<file path="src/rtl/ft2232h_pkg.sv">
// Shared types and defaults for the FT2232H synchronous-245 transmit path.
package ft2232h_pkg;

  localparam int USB_BYTE_W            = 8;
  localparam int FIFO_AW_DEF           = 4;
  localparam int FLUSH_IDLE_CYCLES_DEF = 64;

  typedef enum logic [1:0] {
    IDLE  = 2'd0,
    WRITE = 2'd1,
    SIWU  = 2'd2
  } tx_state_e;

  // Bits needed to hold max_val (at least one).
  function automatic int cnt_w(input int max_val);
    int w;
    w = 1;
    for (int i = 1; i < 31; i++) begin
      if ((32'sd1 <<< i) <= max_val) begin
        w = i + 1;
      end else begin
        w = w;
      end
    end
    return w;
  endfunction

endpackage

</file>
<file path="src/rtl/ft2232h_tx_if.sv">
// Byte push port plus FT2232H chip-side pins of the transmit controller.
interface ft2232h_tx_if
  import ft2232h_pkg::*;
#(
  parameter int FIFO_AW = FIFO_AW_DEF
);
  logic [USB_BYTE_W-1:0] tx_data_i;
  logic                  tx_valid_i;
  logic                  tx_ready_o;
  logic                  flush_i;
  logic                  txe_ni;
  logic [USB_BYTE_W-1:0] data_o;
  logic                  wr_no;
  logic                  siwu_no;
  logic [FIFO_AW:0]      fifo_level_o;
  logic [31:0]           tx_count_o;
  logic                  busy_o;

  modport slave (
    input  tx_data_i, tx_valid_i, flush_i, txe_ni,
    output tx_ready_o, data_o, wr_no, siwu_no, fifo_level_o, tx_count_o, busy_o
  );

  modport master (
    output tx_data_i, tx_valid_i, flush_i, txe_ni,
    input  tx_ready_o, data_o, wr_no, siwu_no, fifo_level_o, tx_count_o, busy_o
  );
endinterface

</file>
<file path="src/rtl/ft2232h_tx_fifo.sv">
// Single-clock byte FIFO with registered level and a read-ahead head output.
module ft2232h_tx_fifo
  import ft2232h_pkg::*;
#(
  parameter int AW = FIFO_AW_DEF
) (
  input  logic                  clk_i,
  input  logic                  rstn_i,
  input  logic                  push_i,
  input  logic                  pop_i,
  input  logic [USB_BYTE_W-1:0] din_i,
  output logic [USB_BYTE_W-1:0] head_o,
  output logic [AW:0]           level_o,
  output logic                  full_o,
  output logic                  empty_o
);
  localparam int DEPTH = 1 << AW;

  logic [USB_BYTE_W-1:0] mem_q [DEPTH];
  logic [AW-1:0]         wptr_q, wptr_d, rptr_q, rptr_d;
  logic [AW:0]           level_q, level_d;
  logic                  push_s, pop_s;

  assign full_o  = (level_q == (AW+1)'(DEPTH));
  assign empty_o = (level_q == '0);
  assign push_s  = push_i && !full_o;
  assign pop_s   = pop_i && !empty_o;
  assign head_o  = mem_q[rptr_q];
  assign level_o = level_q;

  // Next pointer and occupancy values.
  always_comb begin
    wptr_d  = push_s ? wptr_q + AW'(1) : wptr_q;
    rptr_d  = pop_s ? rptr_q + AW'(1) : rptr_q;
    if (push_s && !pop_s) begin
      level_d = level_q + (AW+1)'(1);
    end else if (pop_s && !push_s) begin
      level_d = level_q - (AW+1)'(1);
    end else begin
      level_d = level_q;
    end
  end

  // Pointer, level and storage registers.
  always_ff @(posedge clk_i or negedge rstn_i) begin
    if (!rstn_i) begin
      wptr_q  <= '0;
      rptr_q  <= '0;
      level_q <= '0;
      for (int i = 0; i < DEPTH; i++) begin
        mem_q[i] <= '0;
      end
    end else begin
      wptr_q  <= wptr_d;
      rptr_q  <= rptr_d;
      level_q <= level_d;
      if (push_s) begin
        mem_q[wptr_q] <= din_i;
      end
    end
  end

endmodule

</file>
<file path="src/rtl/ft2232h_tx.sv">
// FT2232H sync-245 transmit controller: FIFO-buffered byte stream to WR#/data,
// TXE# flow control and SIWU# send-immediate (explicit or after idle timeout).
module ft2232h_tx
  import ft2232h_pkg::*;
#(
  parameter int FIFO_AW           = FIFO_AW_DEF,
  parameter int FLUSH_IDLE_CYCLES = FLUSH_IDLE_CYCLES_DEF
) (
  input  logic         clk_i,
  input  logic         rstn_i,
  ft2232h_tx_if.slave  bus
);
  localparam int              IDLE_W   = cnt_w(FLUSH_IDLE_CYCLES);
  localparam logic [IDLE_W-1:0] IDLE_MAX = IDLE_W'(FLUSH_IDLE_CYCLES);
  localparam bit              AUTO_EN  = (FLUSH_IDLE_CYCLES != 0);

  tx_state_e             state_q, state_d;
  logic [USB_BYTE_W-1:0] data_q, data_d, head_s;
  logic                  wr_n_q, wr_n_d, siwu_n_q, siwu_n_d;
  logic [31:0]           tx_count_q, tx_count_d;
  logic                  flush_pending_q, flush_pending_d, dirty_q, dirty_d;
  logic [IDLE_W-1:0]     idle_cnt_q, idle_cnt_d;
  logic                  push_s, pop_s, xfer_s, auto_flush_s;
  logic                  fifo_full_s, fifo_empty_s;
  logic [FIFO_AW:0]      level_s;

  ft2232h_tx_fifo #(.AW(FIFO_AW)) u_fifo (
    .clk_i   (clk_i),
    .rstn_i  (rstn_i),
    .push_i  (push_s),
    .pop_i   (pop_s),
    .din_i   (bus.tx_data_i),
    .head_o  (head_s),
    .level_o (level_s),
    .full_o  (fifo_full_s),
    .empty_o (fifo_empty_s)
  );

  // WR# low marks the output register valid, so a transfer is WRITE with TXE# low.
  assign push_s = bus.tx_valid_i && !fifo_full_s;
  assign xfer_s = (state_q == WRITE) && !bus.txe_ni;

  // Next-state, output register and flush bookkeeping.
  always_comb begin
    state_d         = state_q;
    data_d          = data_q;
    wr_n_d          = wr_n_q;
    siwu_n_d        = 1'b1;
    pop_s           = 1'b0;
    tx_count_d      = tx_count_q + 32'(xfer_s);
    dirty_d         = dirty_q || xfer_s;

    if (push_s || xfer_s) begin
      idle_cnt_d = '0;
    end else if ((state_q == IDLE) && fifo_empty_s && (idle_cnt_q != IDLE_MAX)) begin
      idle_cnt_d = idle_cnt_q + IDLE_W'(1);
    end else begin
      idle_cnt_d = idle_cnt_q;
    end
    // Raised on the edge the counter lands on the limit so SIWU# follows one cycle later.
    auto_flush_s    = AUTO_EN && dirty_q && (idle_cnt_d == IDLE_MAX);
    flush_pending_d = flush_pending_q || bus.flush_i || auto_flush_s;

    case (state_q)
      IDLE: begin
        if (!fifo_empty_s && !bus.txe_ni) begin
          pop_s   = 1'b1;
          data_d  = head_s;
          wr_n_d  = 1'b0;
          state_d = WRITE;
        end else if (flush_pending_q && fifo_empty_s) begin
          siwu_n_d = 1'b0;
          state_d  = SIWU;
        end else begin
          state_d = IDLE;
        end
      end
      WRITE: begin
        if (xfer_s) begin
          if (!fifo_empty_s) begin
            pop_s  = 1'b1;
            data_d = head_s;
          end else begin
            wr_n_d  = 1'b1;
            state_d = IDLE;
          end
        end else begin
          state_d = WRITE;
        end
      end
      SIWU: begin
        state_d         = IDLE;
        flush_pending_d = bus.flush_i;
        dirty_d         = 1'b0;
      end
      default: begin
        state_d = IDLE;
        wr_n_d  = 1'b1;
      end
    endcase
  end

  // State and registered chip-side outputs.
  always_ff @(posedge clk_i or negedge rstn_i) begin
    if (!rstn_i) begin
      state_q         <= IDLE;
      data_q          <= '0;
      wr_n_q          <= 1'b1;
      siwu_n_q        <= 1'b1;
      tx_count_q      <= '0;
      flush_pending_q <= 1'b0;
      dirty_q         <= 1'b0;
      idle_cnt_q      <= '0;
    end else begin
      state_q         <= state_d;
      data_q          <= data_d;
      wr_n_q          <= wr_n_d;
      siwu_n_q        <= siwu_n_d;
      tx_count_q      <= tx_count_d;
      flush_pending_q <= flush_pending_d;
      dirty_q         <= dirty_d;
      idle_cnt_q      <= idle_cnt_d;
    end
  end

  assign bus.tx_ready_o   = !fifo_full_s;
  assign bus.data_o       = data_q;
  assign bus.wr_no        = wr_n_q;
  assign bus.siwu_no      = siwu_n_q;
  assign bus.fifo_level_o = level_s;
  assign bus.tx_count_o   = tx_count_q;
  assign bus.busy_o       = (state_q != IDLE) || !fifo_empty_s;

endmodule

</file>
<file path="src/flat_wrapper.sv">
// flat-port wrapper written by rule: the top's interface ports become plain ports
module ft2232h_tx_flat import ft2232h_pkg::*;
#(
  parameter int FIFO_AW           = FIFO_AW_DEF,
  parameter int FLUSH_IDLE_CYCLES = FLUSH_IDLE_CYCLES_DEF
)
  (clk_i, rstn_i, bus_tx_data_i, bus_tx_valid_i, bus_flush_i, bus_txe_ni, bus_tx_ready_o, bus_data_o, bus_wr_no, bus_siwu_no, bus_fifo_level_o, bus_tx_count_o, bus_busy_o);
  ft2232h_tx_if #(.FIFO_AW(FIFO_AW)) bus_i ();
  input  logic clk_i;
  input  logic rstn_i;
  input wire logic [$bits(bus_i.tx_data_i)-1:0] bus_tx_data_i;
  input wire logic [$bits(bus_i.tx_valid_i)-1:0] bus_tx_valid_i;
  input wire logic [$bits(bus_i.flush_i)-1:0] bus_flush_i;
  input wire logic [$bits(bus_i.txe_ni)-1:0] bus_txe_ni;
  output wire logic [$bits(bus_i.tx_ready_o)-1:0] bus_tx_ready_o;
  output wire logic [$bits(bus_i.data_o)-1:0] bus_data_o;
  output wire logic [$bits(bus_i.wr_no)-1:0] bus_wr_no;
  output wire logic [$bits(bus_i.siwu_no)-1:0] bus_siwu_no;
  output wire logic [$bits(bus_i.fifo_level_o)-1:0] bus_fifo_level_o;
  output wire logic [$bits(bus_i.tx_count_o)-1:0] bus_tx_count_o;
  output wire logic [$bits(bus_i.busy_o)-1:0] bus_busy_o;
  assign bus_i.tx_data_i = bus_tx_data_i;
  assign bus_i.tx_valid_i = bus_tx_valid_i;
  assign bus_i.flush_i = bus_flush_i;
  assign bus_i.txe_ni = bus_txe_ni;
  assign bus_tx_ready_o = bus_i.tx_ready_o;
  assign bus_data_o = bus_i.data_o;
  assign bus_wr_no = bus_i.wr_no;
  assign bus_siwu_no = bus_i.siwu_no;
  assign bus_fifo_level_o = bus_i.fifo_level_o;
  assign bus_tx_count_o = bus_i.tx_count_o;
  assign bus_busy_o = bus_i.busy_o;
  ft2232h_tx #(.FIFO_AW(FIFO_AW), .FLUSH_IDLE_CYCLES(FLUSH_IDLE_CYCLES)) u_core (.clk_i(clk_i), .rstn_i(rstn_i), .bus(bus_i));
endmodule
</file>
<file path="config.mk">
export PLATFORM = asap7
export DESIGN_NAME = ft2232h_tx_flat
export DESIGN_NICKNAME = d
export VERILOG_FILES = /design/src/rtl/ft2232h_pkg.sv /design/src/rtl/ft2232h_tx_if.sv /design/src/rtl/ft2232h_tx_fifo.sv /design/src/rtl/ft2232h_tx.sv /design/src/flat_wrapper.sv
export SDC_FILE = /design/constraint.sdc
export NUM_CORES = 1
export LEC_CHECK = 0
export ABC_CLOCK_PERIOD_IN_PS = 1160
export BUFFER_PORTS_ARGS = -buffer_cell BUFx2_ASAP7_75t_R
export CAP_MARGIN = 20
export CORE_UTILIZATION = 40
export CORNER = BC
export CTS_BUF_LIST = BUFx2_ASAP7_75t_R
export DETAILED_ROUTE_END_ITERATION = 12
export PLACE_DENSITY = 0.65
export SYNTH_ARGS = -nofsm -noshare
export SYNTH_HDL_FRONTEND = slang
export SYNTH_HIERARCHICAL = 1
export SYNTH_MINIMUM_KEEP_SIZE = 0
export SYNTH_SLANG_ARGS = --single-unit
</file>
<file path="constraint.sdc">
# times in ps, capacitances in fF
create_clock -name clk_i -period 1160 [get_ports clk_i]
set_input_delay 116 -clock clk_i [delete_from_list [all_inputs] [get_ports clk_i]]
set_output_delay 116 -clock clk_i [all_outputs]
set_load 2 [all_outputs]
</file>
==> metrics.yaml, run 1 <==
hp-class: "flip-flop to flip-flop"
wl_per_cell_um: 2.05
p_switching_uw: 443
dr.pass1.iters: 4
power_uw: 1180
synth-simple-area-share_pct: 21.3
combPwrFrac_pct: 47.0
die_h_um: 21.2
finalCriticalPeriod_ps: 407
overflow: 0
cts.clk_slew.worst_paths_ps: 35
clock_latency_ps: 65
rsz0062_at_grt: "false"
slowest_stage: "DFFASRHQNx1"
synthesis.area_um2: 147
maxCapViolCount: 0
yosys.area_share.xor_xnor_pct: 3.73
fin_crit_sh_pct: 35.1
finalMaxSlewViolations: 0
p_int_uw: 735
slew_headroom_pct: 33.4
path_common_cell: "INVx1"
synthCells: 1006
setup_tns_ps: 0
cpPeakStageDelay_ps: 59
ir_worst_vdd_uv: 1610
grt.total_usage_pct: 7.69
hp-start: "u_core/dirty_q"
ios: 62
cts_buffer_depth: 2
max_freq_ghz: 2.45
worstPathArrival_ps: 462
finalSetupViolCount: 0
power_density_mw_per_mm2: 7300
synth_compound_area_share_pct: 17.6
h-tree-depth: 4
tightest_slew_ps: 213
p_sw_share_pct: 37.6
synth_area_leaders: "DFFASRHQNx1 (50%), AO21x1 (9.4%), NOR2x1 (7.3%), AND2x2 (3.6%), XNOR2x2 (3.5%)"
top_layer: "M5"
hold_buffers: 0
ant_nets: 0
drive_above_1_share_pct: 22.5
hold_depth: 1
nets: 1230
skew_ps: 7.20
leakagePower_uw: 0.0742
synthFlopType: "DFFASRHQNx1"
port-buffer-count: 61
tritoncts: "done"
synth.distinct_cells: 39
reg2reg_slack_ps: 753
worstPathRequired_ps: 1215
r2r_end: "u_core/u_fifo/level_o[3]"
cts_setup_buffers: 0
placementRows: 70
pwr-share-seq_pct: 42.8
detailed_place_hpwl_mm: 1.84
clkPwrFrac_pct: 10.2
syn2layout_area_growth_pct: 9.62
r2r_start: "u_core/u_fifo/level_o[2]"
grt_max_degree: 116
core_area_um2: 361
path_cells: "AND4x2 -> NAND2x1 -> INVx1 -> OR3x1 -> INVx1 -> INVx1 -> OA211x2 -> MAJx2 -> FAx1 -> INVx1 -> OR4x1 -> NAND2x1 -> OR3x1 -> XNOR2x2"
utilization_pct: 44.6
yosys_warnings: 34
async_flop_share_pct: 100
design.die.area_um2: 449
synth_comb_area_leader: "simple AND/OR/NAND/NOR gates"
grt_pass1_vias: 8629
ys_seq_elements: 194
vias_per_cell: 7.04
critical_path.startpoint_type: "flip-flop"
gp_congestion: 0.580
cts_inserted_buffers: 17
avgSynthCellArea_um2: 0.146
synth_fa_ha_area_share_pct: 0.228
yosysTopAreaCellShare_pct: 50.0
grt_pass1_wl_mm: 4.50
first_iter_violations: 186
diodes: 0
drc: 0
r2r_cells: 14
vias: 9636
status: "completed"
hold_path_end: "u_core/dirty_q"
wl_m2_mm: 1.18
start_util_pct: 40.7
totalWireLength_mm: 2.81
critPathKind: "flip-flop to flip-flop"
crit_path_max_fanout: 15
die_w_um: 21.2
synth_top_cell_by_area: "DFFASRHQNx1"
cts_resized: 0
cts.sinks: 194
ys_seq_area_share_pct: 50.0
m4WireLength_um: 211
wl_m3_mm: 1.36
hold_violations: 0
end_kind: "flip-flop"
root_buffer: "BUFx2"
[layout by cell type, fill, tap and decap left out, types with 2 or more instances in the layout]
master,Yosys,final
AO221x1,2,2
INVx5,0,5
XNOR2x2,32,32
OR5x1,7,7
TIEHIx1,2,194
AND4x1,6,6
OA21x2,20,20
NOR2x1,122,122
AND5x2,3,3
AO21x2,5,5
AO222x2,3,3
BUFx2,41,78
AND2x2,60,60
OAI21x1,8,8
AO21x1,158,158
INVx3,1,3
AND3x1,11,11
INVx2,1,4
XNOR2x1,2,2
NAND2x1,57,57
OA211x2,37,37
OR4x1,28,28
INVx1,106,106
AOI21x1,8,8
AND4x2,9,9
OR2x2,5,5
AO22x1,13,13
AOI211x1,2,2
BUFx3,16,3
OR3x1,31,31
INVx4,1,4
DFFASRHQNx1,194,194
[layer usage]
| layer | GRT usage [%] | vias up |
|---|---|---|
| M2 | 19.5 | 5553 |
| M3 | 14.9 | 465 |
| M4 | 1.70 | 60 |
| M6 | 0 | 0 |
| M5 | 1.65 | 0 |
| M7 | 0 | - |
| M1 | - | 3558 |
[final cells by class]
cell class / instances / area, um2
Fill cell: 1848 / 200
Multi-Input combinational cell: 635 / 63.0
Clock buffer: 18 / 1.31
Inverter: 109 / 4.86
Timing Repair Buffer: 65 / 4.88
Sequential cell: 194 / 73.5
Tie cell: 194 / 8.49
Clock inverter: 13 / 1.09
Tap cell: 140 / 4.08
[synth_stat cells (8+ instances only)]
cell         count
OR3x1           31
AOI21x1          8
INVx1          106
XNOR2x2         32
AO22x1          13
NOR2x1         122
AND4x2           9
AND2x2          60
AND3x1          11
BUFx3           16
OA21x2          20
OR4x1           28
BUFx2           41
NAND2x1         57
DFFASRHQNx1    194
OA211x2         37
OAI21x1          8
AO21x1         158
[worst max-delay path by stage]
stage / start / end / slack, ps / depth (start not counted)
after floorplan: bus_txe_ni / u_core/u_fifo/level_o[3] / 768 / 13
after global placement: bus_txe_ni / u_core/u_fifo/level_o[3] / 739 / 12
after detailed placement: bus_txe_ni / u_core/u_fifo/level_o[3] / 735 / 12
after CTS: u_core/u_fifo/level_o[2] / u_core/u_fifo/level_o[3] / 755 / 14
after global routing: u_core/u_fifo/level_o[2] / u_core/u_fifo/level_o[3] / 735 / 14
final: u_core/u_fifo/level_o[2] / u_core/u_fifo/level_o[3] / 753 / 14
[kinds of logic after synthesis]
family,count (synthesis)
xor gates and xnor gates,34
AOI/OAI and AO/OA,259
DFF,194
buffers and inverters,175
adders and majority gates,2
and+or+nand+nor,340
other,2
[state kept, by name, summed over array words and instances (netlist names)]
| signal | flops |
|---|---|
| u_core/dirty_q | 1 |
| u_core/flush_pending_q | 1 |
| u_core/bus.data_o | 8 |
| u_core/bus.wr_no | 1 |
| u_core/u_fifo/level_o | 5 |
| u_core/bus.siwu_no | 1 |
| u_core/u_fifo/rptr_q | 4 |
| u_core/u_fifo/wptr_q | 4 |
| u_core/state_q | 2 |
| u_core/idle_cnt_q | 7 |
| u_core/bus.tx_count_o | 32 |
| u_core/u_fifo/mem_q | 128 |
[through the flow]
step | cell area [um2] | hold slack (ps) | instances | setup slack, ps
floorplan | 156 | 40.2 | 1198 | 768
global placement | 159 | 41.9 | 1337 | 739
detailed placement | 159 | 42.0 | 1337 | 735
CTS | 161 | 42.1 | 1368 | 755
global route | 161 | 43.2 | 1368 | 735
finish | 161 | 41.7 | 1368 | 753
[power groups by stage]
stage          Sequential, uW  Clock (uW)  Combinational [uW]
2_1_floorplan             490           0                 505
3_3_place_gp              510           0                 548
3_5_place_dp              511           0                 552
4_1_cts                   504         122                 554
5_1_grt                   512         129                 580
6_report                  504         120                 554
[worst max-delay path, delay by kind of cell, from the launching register on]
kind / cells / cell delay, ps
AND/OR/NAND/NOR: 6 / 136
buffers and inverters: 4 / 94
flip-flops: 1 / 59
adder cells (fa/ha/maj): 2 / 48
AO/OA/AOI/OAI: 1 / 35
XOR/XNOR: 1 / 20
Power figures use the tool's default switching activity.
==> run 2: changes to the inputs <==
--- a/config.mk
+++ b/config.mk
@@ -5,14 +5,14 @@
 export SDC_FILE = /design/constraint.sdc
 export NUM_CORES = 1
 export LEC_CHECK = 0
-export ABC_CLOCK_PERIOD_IN_PS = 1160
+export ABC_CLOCK_PERIOD_IN_PS = 330
 export BUFFER_PORTS_ARGS = -buffer_cell BUFx2_ASAP7_75t_R
 export CAP_MARGIN = 20
 export CORE_UTILIZATION = 40
 export CORNER = BC
 export CTS_BUF_LIST = BUFx2_ASAP7_75t_R
 export DETAILED_ROUTE_END_ITERATION = 12
-export PLACE_DENSITY = 0.65
+export PLACE_DENSITY = 0.67
 export SYNTH_ARGS = -nofsm -noshare
 export SYNTH_HDL_FRONTEND = slang
 export SYNTH_HIERARCHICAL = 1
==> constraint.sdc (replaced) <==
# times in ps, capacitances in fF
create_clock -name clk_i -period 330 [get_ports clk_i]
set_input_delay 33 -clock clk_i [delete_from_list [all_inputs] [get_ports clk_i]]
set_output_delay 33 -clock clk_i [all_outputs]
set_load 2 [all_outputs]
==> metrics.yaml, run 2 (synthesis results as in run 1) <==
status: "completed"
r2r_start: "u_core/u_fifo/level_o[2]"
tritoncts: "done"
nets: 1276
grt_max_degree: 68
wl_per_cell_um: 2.04
critPathKind: "flip-flop to flip-flop"
path_common_cell: "INVx1"
ir_worst_vdd_uv: 5820
design.die.area_um2: 449
leakagePower_uw: 0.0772
core_area_um2: 361
power_density_mw_per_mm2: 25300
dr.pass1.iters: 4
die_h_um: 21.2
clock_latency_ps: 66
detailed_place_hpwl_mm: 1.99
gp_congestion: 0.596
ios: 62
totalWireLength_mm: 2.89
nFillCells: 1836
reg2reg_slack_ps: 7
drive_above_1_share_pct: 25.6
cts.sinks: 194
seqCellArea_um2: 73.5
syn2layout_area_growth_pct: 12.1
hp-start: "bus_tx_data_i[3]"
start_util_pct: 40.7
port-buffer-count: 61
slowest_stage: "DFFASRHQNx1"
worstPathRequired_ps: 381
cts_inserted_buffers: 17
r2r_end: "u_core/u_fifo/level_o[3]"
path_cells: "AND4x2 -> NAND2x1 -> INVx1 -> INVx1 -> AND2x2 -> OA211x2 -> MAJx2 -> FAx1 -> INVx1 -> OR4x1 -> NAND2x1 -> OR3x1 -> XNOR2x2"
hp-class: "primary input to flip-flop"
grt_pass1_vias: 8750
finalCriticalPeriod_ps: 323
top_register: "u_core/u_fifo/mem_q"
r2r_cells: 13
vias: 9876
rsz0062_at_grt: "false"
grt_pass1_wl_mm: 4.54
dp_slack_ps: 12.5
crit_path_max_fanout: 6
fin_crit_sh_pct: 97.7
most-common-layout-cells: "DFFASRHQNx1 (194), TIEHIx1 (194), AO21x1 (158)"
finalMaxSlewViolations: 0
drc: 0
cts.clk_slew.worst_paths_ps: 38
grt.total_usage_pct: 7.84
max_freq_ghz: 3.10
hold_violations: 0
worstPathArrival_ps: 374
placed_cells: 1361
die_w_um: 21.2
hold_depth: 3
largest_reg_flops: 128
tightest_slew_ps: 212
skew_ps: 7.08
critical_path.startpoint_type: "flip-flop"
fin_ws_ps: 7.43
ant_nets: 0
slew_headroom_pct: 33.9
utilization_pct: 45.6
hold_path_end: "u_core/u_fifo/mem_q[27]"
stdcell_count: 1413
root_buffer: "BUFx2"
placementRows: 70
diodes: 0
overflow: 0
multiInputGateArea_um2: 63.1
cts_buffer_depth: 2
end_kind: "flip-flop"
vias_per_cell: 6.99
first_iter_violations: 243
cpPeakStageDelay_ps: 48
h-tree-depth: 4
finalSetupViolCount: 0
maxCapViolCount: 0
run 2: cell count changes in the layout (fill, tap and decap cells not counted), sizes merged:
cell  before  now
BUF       83  129
INV      122  121
run 2: area by class of cell:
| class | instances | share of cell area [%] |
|---|---|---|
| inverter | 109 | 3.02 |
| multi-input combinational | 635 | 38.3 |
| clock inverter | 12 | 0.522 |
| timing repair buffer | 111 | 5.18 |
| tap | 140 | 2.48 |
| clock buffer | 18 | 0.796 |
| sequential | 194 | 44.6 |
| tie | 194 | 5.15 |
run 2: worst max-delay path by stage:
stage / start / endpoint / depth (start not counted)
4_1_cts: u_core/u_fifo/level_o[4] / u_core/u_fifo/level_o[3] / 13
2_1_floorplan: u_core/u_fifo/level_o[2] / u_core/u_fifo/level_o[3] / 17
6_report: u_core/u_fifo/level_o[2] / u_core/u_fifo/level_o[3] / 13
3_3_place_gp: u_core/u_fifo/level_o[4] / u_core/u_fifo/level_o[3] / 13
5_1_grt: u_core/u_fifo/level_o[2] / u_core/u_fifo/level_o[3] / 13
3_5_place_dp: u_core/u_fifo/level_o[4] / u_core/u_fifo/level_o[3] / 13
run 2: timing repair:
action,4_1_cts,5_1_grt
gates resized for setup,0,1
hold buffers,19,2
setup buffers,0,1
hold endpoints to repair,157,2
endpoints found under the setup margin,0,1
run 2: report_power, final:
part | total, uW | internal, uW | leakage [uW] | switching (uW)
clock | 395 | 92.6 | 0.00135 | 302
sequential | 1760 | 1430 | 0.0229 | 332
combinational | 2010 | 1080 | 0.0530 | 930
total | 4170 | 2600 | 0.0772 | 1560
run 2: worst max-delay path: cells and delay by family (launching register included):
family	cells	cell delay [ps]
and+or+nand+nor	6	117
adders and majority gates	2	49
DFF	1	48
AOI/OAI and AO/OA	1	40
buffers and inverters	3	33
xor gates and xnor gates	1	20
run 2: metrics by stage:
stage	instance area, um2	power, uW	hold WS (ps)	TNS (ps)
2_1_floorplan	156	3500	7.21	-2.84
3_3_place_gp	161	3760	41.7	0
3_5_place_dp	161	3780	41.6	0
4_1_cts	165	4170	3.78	0
5_1_grt	165	4310	0.627	0
6_report	165	4170	7.13	0
run 2: per-layer routing:
layer / global-route usage [%] / routed length [um] / vias to the layer above / part of all wire, %
M7: 0 / 0 / - / 0
M6: 0 / 0 / 0 / 0
M5: 1.95 / 63 / 0 / 2.2
M4: 1.83 / 236 / 71 / 8.2
M3: 15.3 / 1400 / 512 / 49
M2: 19.4 / 1180 / 5642 / 41
M1: - / - / 3651 / -
==> run 3: changes to the inputs <==
--- a/config.mk
+++ b/config.mk
@@ -5,12 +5,15 @@
 export SDC_FILE = /design/constraint.sdc
 export NUM_CORES = 1
 export LEC_CHECK = 0
+export ABC_AREA = 1
 export ABC_CLOCK_PERIOD_IN_PS = 330
 export BUFFER_PORTS_ARGS = -buffer_cell BUFx2_ASAP7_75t_R
 export CAP_MARGIN = 20
+export CORE_ASPECT_RATIO = 1.1
 export CORE_UTILIZATION = 40
 export CORNER = BC
 export CTS_BUF_LIST = BUFx2_ASAP7_75t_R
+export CTS_CLUSTER_DIAMETER = 15
 export DETAILED_ROUTE_END_ITERATION = 12
 export PLACE_DENSITY = 0.67
 export SYNTH_ARGS = -nofsm -noshare
==> metrics.yaml, run 3 <==
vias: 10344
yosys_warnings: 34
slowest_stage: "DFFASRHQNx1"
r2r_end: "u_core/u_fifo/level_o[3]"
finalHoldWorstSlack_ps: 8.62
die_h_um: 22.6
nets: 1355
placed_cells: 1449
tightest_slew_ps: 126
synth_most_common_cell: "DFFASRHQNx1"
grt_pass1_wl_mm: 4.97
port-buffer-count: 61
cts.sinks: 194
max_freq_ghz: 3.16
dp_slack_ps: 2.26
ir_worst_vdd_uv: 7210
critical_path.startpoint_type: "flip-flop"
path_common_cell: "INVx1"
status: "completed"
r2r_start: "u_core/u_fifo/level_o[0]"
start_util_pct: 40.4
cts_inserted_buffers: 17
r2r_cells: 16
async_flop_share_pct: 100
dr.pass1.iters: 4
startpoint: "u_core/u_fifo/level_o[0]"
design.die.area_um2: 470
synth_area_leaders: "DFFASRHQNx1 (47%), NAND2x1 (9.0%), AO21x1 (8.0%), OA21x2 (7.1%), INVx1 (3.7%)"
synthesis.area_um2: 155
crit_buf_inv: 5
synth.distinct_cells: 38
rsz0062_at_grt: "false"
cts_buffer_depth: 2
worstPathRequired_ps: 386
grt.total_usage_pct: 8.29
first_iter_violations: 224
clock_latency_ps: 69
fin_crit_sh_pct: 96.0
setup_tns_ps: 0
stdcell_count: 1506
core_area_um2: 383
drc: 0
path_cells: "NAND2x2 -> INVx1 -> NAND2x1 -> NOR2x1 -> INVx1 -> NAND2x1 -> INVx1 -> INVx1 -> AOI21x1 -> BUFx3 -> NAND3x1 -> AOI21x1 -> FAx1 -> NAND2x1 -> OA21x2 -> XOR2x2"
end_kind: "flip-flop"
hold_violations: 0
skew_ps: 7.13
finalMaxSlewViolations: 0
tritoncts: "done"
grt_pass1_vias: 9131
top_register: "u_core/u_fifo/mem_q"
cts.clk_slew.worst_paths_ps: 40
cpLargestDelayFamily: "simple AND/OR/NAND/NOR gates"
hp-class: "primary input to async pin"
placementRows: 76
synth_top_cell_by_area: "DFFASRHQNx1"
power_density_mw_per_mm2: 23000
synthCells: 1083
ys_seq_elements: 194
largest_reg_flops: 128
most-common-layout-cells: "DFFASRHQNx1 (194), TIEHIx1 (194), NAND2x1 (159)"
worstPathArrival_ps: 373
ant_nets: 0
die_w_um: 20.8
cpPeakStageDelay_ps: 55
finalSetupViolCount: 0
ys_seq_area_share_pct: 47.5
gp_congestion: 0.596
drive_above_1_share_pct: 24.2
slew_headroom_pct: 60.6
reg2reg_slack_ps: 13
maxCapViolCount: 0
h-tree-depth: 4
synthFlopType: "DFFASRHQNx1"
avgSynthCellArea_um2: 0.143
critPathKind: "flip-flop to flip-flop"
wl_per_cell_um: 2.11
fin_ws_ps: 13.2
netlist_top_cells_count: "DFFASRHQNx1 (194), NAND2x1 (160), AO21x1 (142), INVx1 (130), OA21x2 (107)"
syn2layout_area_growth_pct: 13.0
crit_path_max_fanout: 5
diodes: 0
totalWireLength_mm: 3.18
leakagePower_uw: 0.0832
finalCriticalPeriod_ps: 317
yosysTopAreaCellShare_pct: 47.5
vias_per_cell: 6.87
detailed_place_hpwl_mm: 2.13
overflow: 0
grt_max_degree: 56
root_buffer: "BUFx2"
ios: 62
-- run 3: cell types whose count changed in the layout (fill, tap and decap cells not counted), moves of 30 or more --
cell	before	now
NOR2x1	122	55
AND2x2	60	15
OA211x2	37	1
AND3x1	11	59
XNOR2x2	32	0
XOR2x2	0	33
OR3x1	30	0
NAND2x1	56	159
OA21x2	20	107
-- run 3: routing by layer --
metal | up-vias | wire [um] | GRT usage (%) | share of wire (%)
M7 | - | 0 | 0 | 0
M6 | 0 | 0 | 0 | 0
M5 | 0 | 48 | 1.69 | 1.5
M4 | 46 | 227 | 1.52 | 7.1
M3 | 544 | 1590 | 16.5 | 50
M2 | 5937 | 1310 | 20.9 | 41
M1 | 3817 | - | - | -
-- run 3: layout make-up --
cell class,instances,area (um2)
multi-input cells,693,70.3
clock inverters,15,2.77
flip-flops and latches,194,73.5
well taps,152,4.43
tie cells,194,8.49
inverters,139,6.24
clock buffers,17,1.24
fillers,1892,208
repair buffers,102,7.99
-- run 3: logic make-up (layout without fill, tap and decap cells) --
kind of cell / after synthesis / after routing / synth area share [%]
flip-flops: 194 / 194 / 47.5
other: 2 / 194 / 0.0565
XOR/XNOR: 36 / 36 / 3.76
AO/OA/AOI/OAI: 326 / 326 / 21.3
buffers and inverters: 195 / 273 / 7.24
adder cells (fa/ha/maj): 1 / 1 / 0.132
AND/OR/NAND/NOR: 329 / 330 / 20.1
-- run 3: worst min-delay path, cell delays in order --
cell   delay [ps]
BUFx2          10
BUFx2          12
BUFx2          12
BUFx4          29
-- run 3: through the flow --
stage | utilization, % | instance area, um2 | power [uW]
finish | 45.6 | 175 | 4030
global route | 45.6 | 175 | 4170
CTS | 45.5 | 174 | 4020
detailed placement | 44.1 | 169 | 3550
global placement | 44.1 | 169 | 3540
floorplan | - | 163 | 3300
-- run 3: how the worst max path moves through the flow --
| stage | to | slack [ps] | cells after the start |
|---|---|---|---|
| global route | u_core/u_fifo/mem_q[27] | 0.4 | 14 |
| CTS | u_core/u_fifo/mem_q[31] | 7 | 14 |
| detailed placement | u_core/u_fifo/mem_q[94] | 2 | 14 |
| finish | u_core/u_fifo/level_o[3] | 13 | 16 |
| global placement | u_core/u_fifo/mem_q[95] | 7 | 14 |
| floorplan | u_core/u_fifo/level_o[3] | 6 | 15 |
-- run 3: where the power goes --
| group | switching [uW] | internal (uW) | total [uW] |
|---|---|---|---|
| sequential | 234 | 1300 | 1530 |
| combinational | 1070 | 957 | 2030 |
| clock | 356 | 113 | 468 |
-- run 3: what timing repair did --
| item | CTS | global route |
|---|---|---|
| setup buffers | 0 | 3 |
| cloned | 0 | 1 |
| gates resized for setup | 3 | 0 |
| hold endpoints to repair | 130 | 2 |
| hold buffers | 19 | 2 |
| pin swaps | 0 | 1 |
| setup endpoints to repair | 24 | 43 |
